`config.mk`:
```
export PLATFORM = asap7
export DESIGN_NAME = spi_mem_responder
export DESIGN_NICKNAME = d
export VERILOG_FILES = /design/src/rtl/spi_mem_responder.sv
export SDC_FILE = /design/constraint.sdc
export NUM_CORES = 2
export LEC_CHECK = 0
export ABC_AREA = 1
export BUFFER_PORTS_ARGS = -buffer_cell BUFx2_ASAP7_75t_R
export CORE_ASPECT_RATIO = 0.5
export CORE_MARGIN = 1.5
export CORE_UTILIZATION = 59
export CORNER = TC
export CTS_BUF_LIST = BUFx2_ASAP7_75t_R
export DETAILED_ROUTE_END_ITERATION = 10
export PLACE_DENSITY = 0.86
export RECOVER_POWER = 25
export SYNTH_ARGS = -nofsm -noshare
export SYNTH_HDL_FRONTEND = slang
export SYNTH_SLANG_ARGS = --single-unit
```
`constraint.sdc`:
```
# times in ps, capacitances in fF
create_clock -name clk -period 350 [get_ports clk]
set_input_delay 17.5 -clock clk [delete_from_list [all_inputs] [get_ports clk]]
set_output_delay 17.5 -clock clk [all_outputs]
set_load 5 [all_outputs]
```
`src/rtl/spi_mem_responder.sv`:
```
// spi_mem_responder: SPI mode-0 memory target with READ/WRITE commands on oversampled pins
module spi_mem_responder #(
   parameter int         ADDR_BITS = 8,
   parameter logic [7:0] CMD_READ  = 8'h03,
   parameter logic [7:0] CMD_WRITE = 8'h02
) (
   input  logic                 clk,
   input  logic                 rst,
   input  logic                 sclk,
   input  logic                 cs_n,
   input  logic                 mosi,
   output logic                 miso,
   output logic                 miso_oe,
   output logic                 busy,
   output logic                 wr_strobe,
   output logic [ADDR_BITS-1:0] wr_addr,
   output logic [7:0]           wr_data
);
   typedef enum logic [2:0] {IDLE, HDR, READ, WRITE, IGNORE} state_t;
   state_t state, state_nx;
   logic [2:0] sclk_s, cs_s;
   logic [1:0] mosi_s;
   logic sclk_rise, sclk_fall, cs_rise, cs_fall, hdr_done, wr_fire, rd_step;
   logic [5:0] bit_cnt;
   logic [30:0] hdr;
   logic [31:0] hdr_nx;
   logic [6:0] rx;
   logic [7:0] rx_nx, tx;
   logic [ADDR_BITS-1:0] ptr;
   logic [7:0] mem [2**ADDR_BITS];

   // pin synchronizers, left unreset so a cs_n held low across rst yields no fresh fall
   always_ff @(posedge clk) begin
      sclk_s <= {sclk_s[1:0], sclk};
      cs_s <= {cs_s[1:0], cs_n};
      mosi_s <= {mosi_s[0], mosi};
   end

   assign sclk_rise = sclk_s[1] & ~sclk_s[2];
   assign sclk_fall = ~sclk_s[1] & sclk_s[2];
   assign cs_rise = cs_s[1] & ~cs_s[2];
   assign cs_fall = ~cs_s[1] & cs_s[2];
   assign hdr_nx = {hdr, mosi_s[1]};
   assign rx_nx = {rx, mosi_s[1]};
   assign hdr_done = state == HDR && sclk_rise && !cs_rise && bit_cnt == 6'd31;
   assign wr_fire = state == WRITE && sclk_rise && !cs_rise && bit_cnt[2:0] == 3'd7;
   assign rd_step = state == READ && sclk_fall && !cs_rise;
   assign miso = miso_oe & tx[7];

   // state register
   always_ff @(posedge clk)
      state <= rst ? IDLE : state_nx;

   // next state: cs_n rise aborts from anywhere, header completion dispatches on the command byte
   always_comb begin
      state_nx = state;
      if (cs_rise)
         state_nx = IDLE;
      else if (state == IDLE && cs_fall)
         state_nx = HDR;
      else if (hdr_done)
         state_nx = hdr_nx[31:24] == CMD_READ ? READ : hdr_nx[31:24] == CMD_WRITE ? WRITE : IGNORE;
   end

   // byte array write port
   always_ff @(posedge clk)
      if (wr_fire && !rst) mem[ptr] <= rx_nx;

   // header capture, shift registers, pointer and handshake outputs
   always_ff @(posedge clk) begin
      wr_strobe <= 1'b0;
      if (rst) begin
         miso_oe <= 1'b0;
         busy <= 1'b0;
         wr_addr <= '0;
         wr_data <= '0;
      end else if (cs_rise) begin
         miso_oe <= 1'b0;
         busy <= 1'b0;
      end else begin
         if (state == IDLE && cs_fall) begin
            bit_cnt <= '0;
            hdr <= '0;
            busy <= 1'b1;
         end
         if (state == HDR && sclk_rise) begin
            hdr <= hdr_nx[30:0];
            bit_cnt <= hdr_done ? 6'd0 : bit_cnt + 6'd1;
         end
         if (hdr_done) ptr <= hdr_nx[ADDR_BITS-1:0];
         if (rd_step) begin
            tx <= bit_cnt[2:0] == 3'd0 ? mem[ptr] : {tx[6:0], 1'b0};
            ptr <= bit_cnt[2:0] == 3'd0 ? ptr + ADDR_BITS'(1) : ptr;
            miso_oe <= 1'b1;
            bit_cnt <= bit_cnt + 6'd1;
         end
         if (state == WRITE && sclk_rise) begin
            rx <= rx_nx[6:0];
            bit_cnt <= bit_cnt + 6'd1;
         end
         if (wr_fire) begin
            wr_strobe <= 1'b1;
            wr_addr <= ptr;
            wr_data <= rx_nx;
            ptr <= ptr + ADDR_BITS'(1);
         end
      end
   end
endmodule

```
-- Word level (Yosys, flattened, before mapping)
Memories as Yosys holds them, arrays and structs flattened. A register that Yosys moved wholly into a read port is not among the register bits.
Index checks and enable logic that the tools add are counted.
Widths: inputs -> output; s select.
- register bits after elaboration: 90
- RAM bits: 2048
- memories: 1
- add/subtract/negate cells: 2
- equality and inequality tests: 8
- muxes and demuxes: 20
- bitwise gates (word level): 11
- reductions and logical operators: 26
- memories (memory ; depth ; width ; rd ports ; clocked after Yosys merged registers in ; wr ports ; RTL line ; source):
    mem ; 256 ; 8 ; 1 ; 1 ; 1 ; 30 ; logic [7:0] mem [2**ADDR_BITS];
- operators by type and width (operator ; number):
    $mux 31 ; 2
    $mux 8 ; 6
    $mux 6 ; 5
    $eq 8x2->1 const B ; 2
    $reduce_and 3->1 ; 4
    $logic_and 1x1->1 ; 10
    $add 8x1->8 const B ; 1
    $add 6x1->6 const B ; 1
    $eq 3x2->1 const B ; 2
    $eq 6x5->1 const B ; 1
    $logic_not 3->1 ; 2
    $mux 3 ; 2
    $not 1->1 ; 6
    $and 1x1->1 ; 5
    $mux 1 ; 5
    $reduce_and 4->1 ; 1
    $reduce_bool 2->1 ; 2
    $reduce_bool 4->1 ; 1
    $eq 3x1->1 const B ; 1
    $eq 3x3->1 const B ; 1
    $ne 3x2->1 const B ; 1
    $reduce_bool 3->1 ; 1
    $reduce_or 3->1 ; 1
    $logic_not 1->1 ; 2
    2 further kinds ; 2

-- Depth between registers and ports, before layout
- depth after elaboration: 9
- mapped depth: 15
- depth with buffers taken out: 12

-- Worst setup path after synthesis
No wires, ideal clock.
- kind: register to register
- from: reg state[0]
- to: reg (tool-made name)
- library setup time: 20.2 ps
- arrival: 333.6 ps
- data required time: 329.8 ps
- path slack: -3.8 ps
- cell stages (with the launch flop): 13
- period minus slack after synthesis: 353.8 ps
- cell sequence: DFFHQNx1 > INVx1 > AND3x2 > AND2x4 > AND3x1 > BUFx6f > NOR2x2 > INVx2 > NOR2x1 > OR3x1 > BUFx3 > NAND2x1 > OA21x2
- RTL lines (element ; RTL line ; source):
    start: declaration ; 20 ; state_t state, state_nx;
    start signal: assignment ; 52 ; state <= rst ? IDLE : state_nx;

==> out/results.tsv <==
stage	metric	value	unit
cells_and_area	drive_gt1_share	23.32	%
logic_synthesis	avgSynthCellArea	0.1312	µm²
power	internal_power	8722	µW
min_path	hp-class	in2reg	
cts	cts_tree	built	
logic_synthesis	async_reset_ff_share	0	%
grt	grt_use_m4	6.006	%
floorplan	fp.dieArea	2850	µm²
power	swShare	23.59	%
route	ant_nets	0	
floorplan	start_util	59.28	%
power	switchingPower	2693	µW
cells_and_area	antenna_cells	0	
power	powerDensity	7090	nW/µm²
cts	numCtsBuffers	343	
grt	gr-usage-m3	28.87	%
logic_synthesis	synth_ff_type	DFFHQNx1	
logic_synthesis	ys_warn_count	1	
logic_synthesis	synthAdderAreaFrac	0	%
setup_path	cp_common_cell	AOI21x1	
route	vias	106400	
power	leakage	1.841	µW
route	via_per_inst	8.565	
route	drtIter0Drc	2520	
logic_synthesis	synth_compound_area_share	32.41	%
logic_synthesis	synth_comb_area_leader	compound AO/OA/AOI/OAI gates	
grt	first_global_vias	93170	
timing	fin_skew	26.46	ps
floorplan	io_pins	25	
timing	post-route-period-util	124.7	%
setup_path	path_cells	BUFx6f -> BUFx16f -> BUFx12f -> BUFx12f -> BUFx12f -> OR2x2 -> AOI21x1 -> AOI21x1 -> AOI21x1 -> AOI21x1 -> AOI21x1 -> AOI21x1 -> NAND2x1 -> AOI21x1 -> OAI21x1	
timing	whs	36.77	ps
run	maxCapViolations	0	
timing	maxSlewHeadroom	41.63	%
power	peakVddDrop	3.134	mV
setup_path	cpLargestDelayFamily	compound AO/OA/AOI/OAI gates	
timing	worstMarginPinSlew	186.8	ps
floorplan	rows	131	
cts	root_buffer	BUFx2	
route	route.layer.m2.wl	11760	µm
cts	cts_buffer_depth	4	
grt	grt_max_degree	65	
logic_synthesis	synth_seq_area_share	42.06	%
cts	clk_latency	171	ps
floorplan	die_w	74.02	µm
logic_synthesis	synthesis.area	1488	µm²
outcome	violations	setup timing	
timing	slew_violations	0	
floorplan	coreArea	2510	µm²
cells_and_area	multi_input_area	777.2	µm²
outcome	status	finished with violations	
grt	overflow	0	
route	wl_per_cell	2.986	µm
cells_and_area	syn2layout_area_growth	8.242	%
setup_path	slowest_delay	77	ps
placement	io_buffers	24	
setup_path	arrival	583	ps
timing	hold_viol_final	0	
cells_and_area	fill_cells	10880	
route	wl_m4	7122	µm
route	drc	0	
setup_path	worstSetupStartpointType	flop	
cells_and_area	post-route-util	64.16	%
logic_synthesis	synth_seq_cells	2146	
floorplan	die_y	38.51	µm
grt	grt.busiest_layer	M2	
cts	cts_sinks	2146	
power	power.share.sequential	62.9	%
placement	dp_hpwl	23650	µm
cells_and_area	final_nets	11800	
route	m3_length	17370	µm
setup_path	cp_max_fo	6	
logic_synthesis	synth-simple-area-share	18.95	%
grt	grtUsagem2	34.89	%
setup_path	required	497	ps
power	combinationalPowerShare	0.6	%
grt	track_usage	14.71	%
logic_synthesis	synthesis.nets	11340	
placement	gp_congestion	0.6063	
logic_synthesis	synthCells	11340	
timing	max_freq	2.292	GHz
power	power	11420	µW
timing	finalSetupViolCount	2021	
setup_path	slowest_stage	DFFHQNx3	
timing	layout_setup_ws	-86.39	ps
logic_synthesis	synth_cell_type_count	40	
route	totalWireLength	37100	µm
cts	path_clk_slew	30	ps
route	drtPass1Iterations	8	
timing	layout_min_cycle_time	436.4	ps
setup_path	critPathBufInv	5	
setup_path	critical_path_class	reg2reg	
setup_path	crit_path_end_kind	flop	
logic_synthesis	yosys.area_share.xor_xnor	0.02156	%
cts	htree_levels	5	
grt	grt_pass1_wl	53500	µm
power	pwr-share-clk	36.5	%
timing	rsz0062_at_grt	yes	
cells_and_area	seqCellArea	625.9	µm²
## registers in the layout, indices dropped and copies added (netlist names), named ones only
signal / count
bit_cnt: 6
busy: 1
cs_s: 3
hdr: 31
mem: 2048
miso_oe: 1
mosi_s: 2
ptr: 8
rx: 7
sclk_s: 3
state: 3
tx: 8
wr_addr: 8
wr_data: 8
wr_strobe: 1
## tightest hold or removal path, cell delays in order
cell and delay (ps):
BUFx2 15, BUFx2 17, BUFx2 18, BUFx2 17, BUFx2 17, BUFx2 18
BUFx2 18, BUFx2 17, BUFx2 17, BUFx2 17, BUFx2 17, BUFx2 17
## repair_timing
action | in CTS | in global routing
pin swaps | 51 | 162
endpoints found under the hold margin | 569 | 2
hold buffers | 42 | 1
setup endpoints to repair | 1736 | 2037
gates resized for setup | 178 | 297
setup buffers | 88 | 98
cloned | 33 | 61
## cell families (layout without fill, tap and decap cells)
family | Yosys count | count (layout)
compound gates | 4883 | 4883
xor+xnor | 2 | 2
buf+inv | 1232 | 1885
flops | 2146 | 2146
simple gates | 3075 | 3113
## power groups by stage
stage	Clock [µW]	Sequential, µW	Combinational [µW]
2_1_floorplan	0	7490	39.4
4_1_cts	4100	7180	62.5
3_3_place_gp	0	7490	53.9
6_report	4170	7180	65.6
3_5_place_dp	0	7490	54.4
5_1_grt	4380	7180	66.2
## area by class of cell
class	instances	area share, %
Clock inverter	43	0.1621
Tap cell	395	0.7153
Sequential cell	2146	38.87
Inverter	215	0.6356
Timing Repair Buffer	1095	8.944
Clock buffer	532	2.408
Multi-Input combinational cell	7998	48.26
## synth_stat cells (all sizes together) (3+ instances only)
cell / number / area, µm²
NAND2: 206 / 18.90
OR2: 54 / 4.724
AO22: 31 / 4.068
OAI21: 710 / 82.81
OR3: 16 / 1.400
AND3: 49 / 4.301
DFFHQN: 2146 / 625.8
AOI21: 744 / 86.78
OAI22: 20 / 2.916
AO21: 2902 / 255.0
OA22: 12 / 1.750
AND4: 3 / 0.3208
OA211: 18 / 2.100
NOR2: 2593 / 238.4
BUF: 1017 / 88.02
AND2: 147 / 12.98
OA21: 429 / 43.78
INV: 215 / 9.535
AOI211: 16 / 2.799
## per-layer routing
| layer | part of all wire (%) | vias to the layer above |
|---|---|---|
| M1 | - | 39040 |
| M2 | 32 | 57190 |
| M3 | 47 | 9343 |
| M4 | 19 | 809 |
| M5 | 2.2 | 25 |
| M6 | 0.11 | 0 |
| M7 | 0 | - |
## worst paths after layout
kind / endpoint / cells after the start / from / slack, ps
worst max-delay path: tx[1]$_DFFE_PP_ / 15 / flop / -86
worst min-delay path: cs_s[0]$_DFF_P_ / 12 / cs_n / 37
worst max register to register: tx[1]$_DFFE_PP_ / 15 / flop / -86
worst min register to register: mosi_s[1]$_DFF_P_ / 1 / mosi_s[0]$_DFF_P_ / 44
## stage by stage
| stage | cell area [µm²] | setup TNS, ps | worst slack [ps] | cells |
|---|---|---|---|---|
| floorplan | 1488 | 0 | 1.251 | 11340 |
| global placement | 1513 | -6293 | -67.31 | 11530 |
| detailed placement | 1513 | -6668 | -69.00 | 11530 |
| CTS | 1579 | -22056 | -66.47 | 12270 |
| global route | 1610 | -69087 | -94.01 | 12420 |
| finish | 1610 | -54438 | -86.39 | 12420 |
## placed cells by master (no fill, tap or decap), types with 346 or more instances in the layout
| cell type | n |
|---|---|
| AO21x1 | 2821 |
| BUFx2 | 612 |
| NOR2x1 | 2285 |
| OAI21x1 | 710 |
| OA21x2 | 429 |
| BUFx6f | 530 |
| NOR2x2 | 346 |
| AOI21x1 | 744 |
| BUFx3 | 354 |
| DFFHQNx1 | 2140 |
Note: power is estimated with default switching activity, not from simulation.
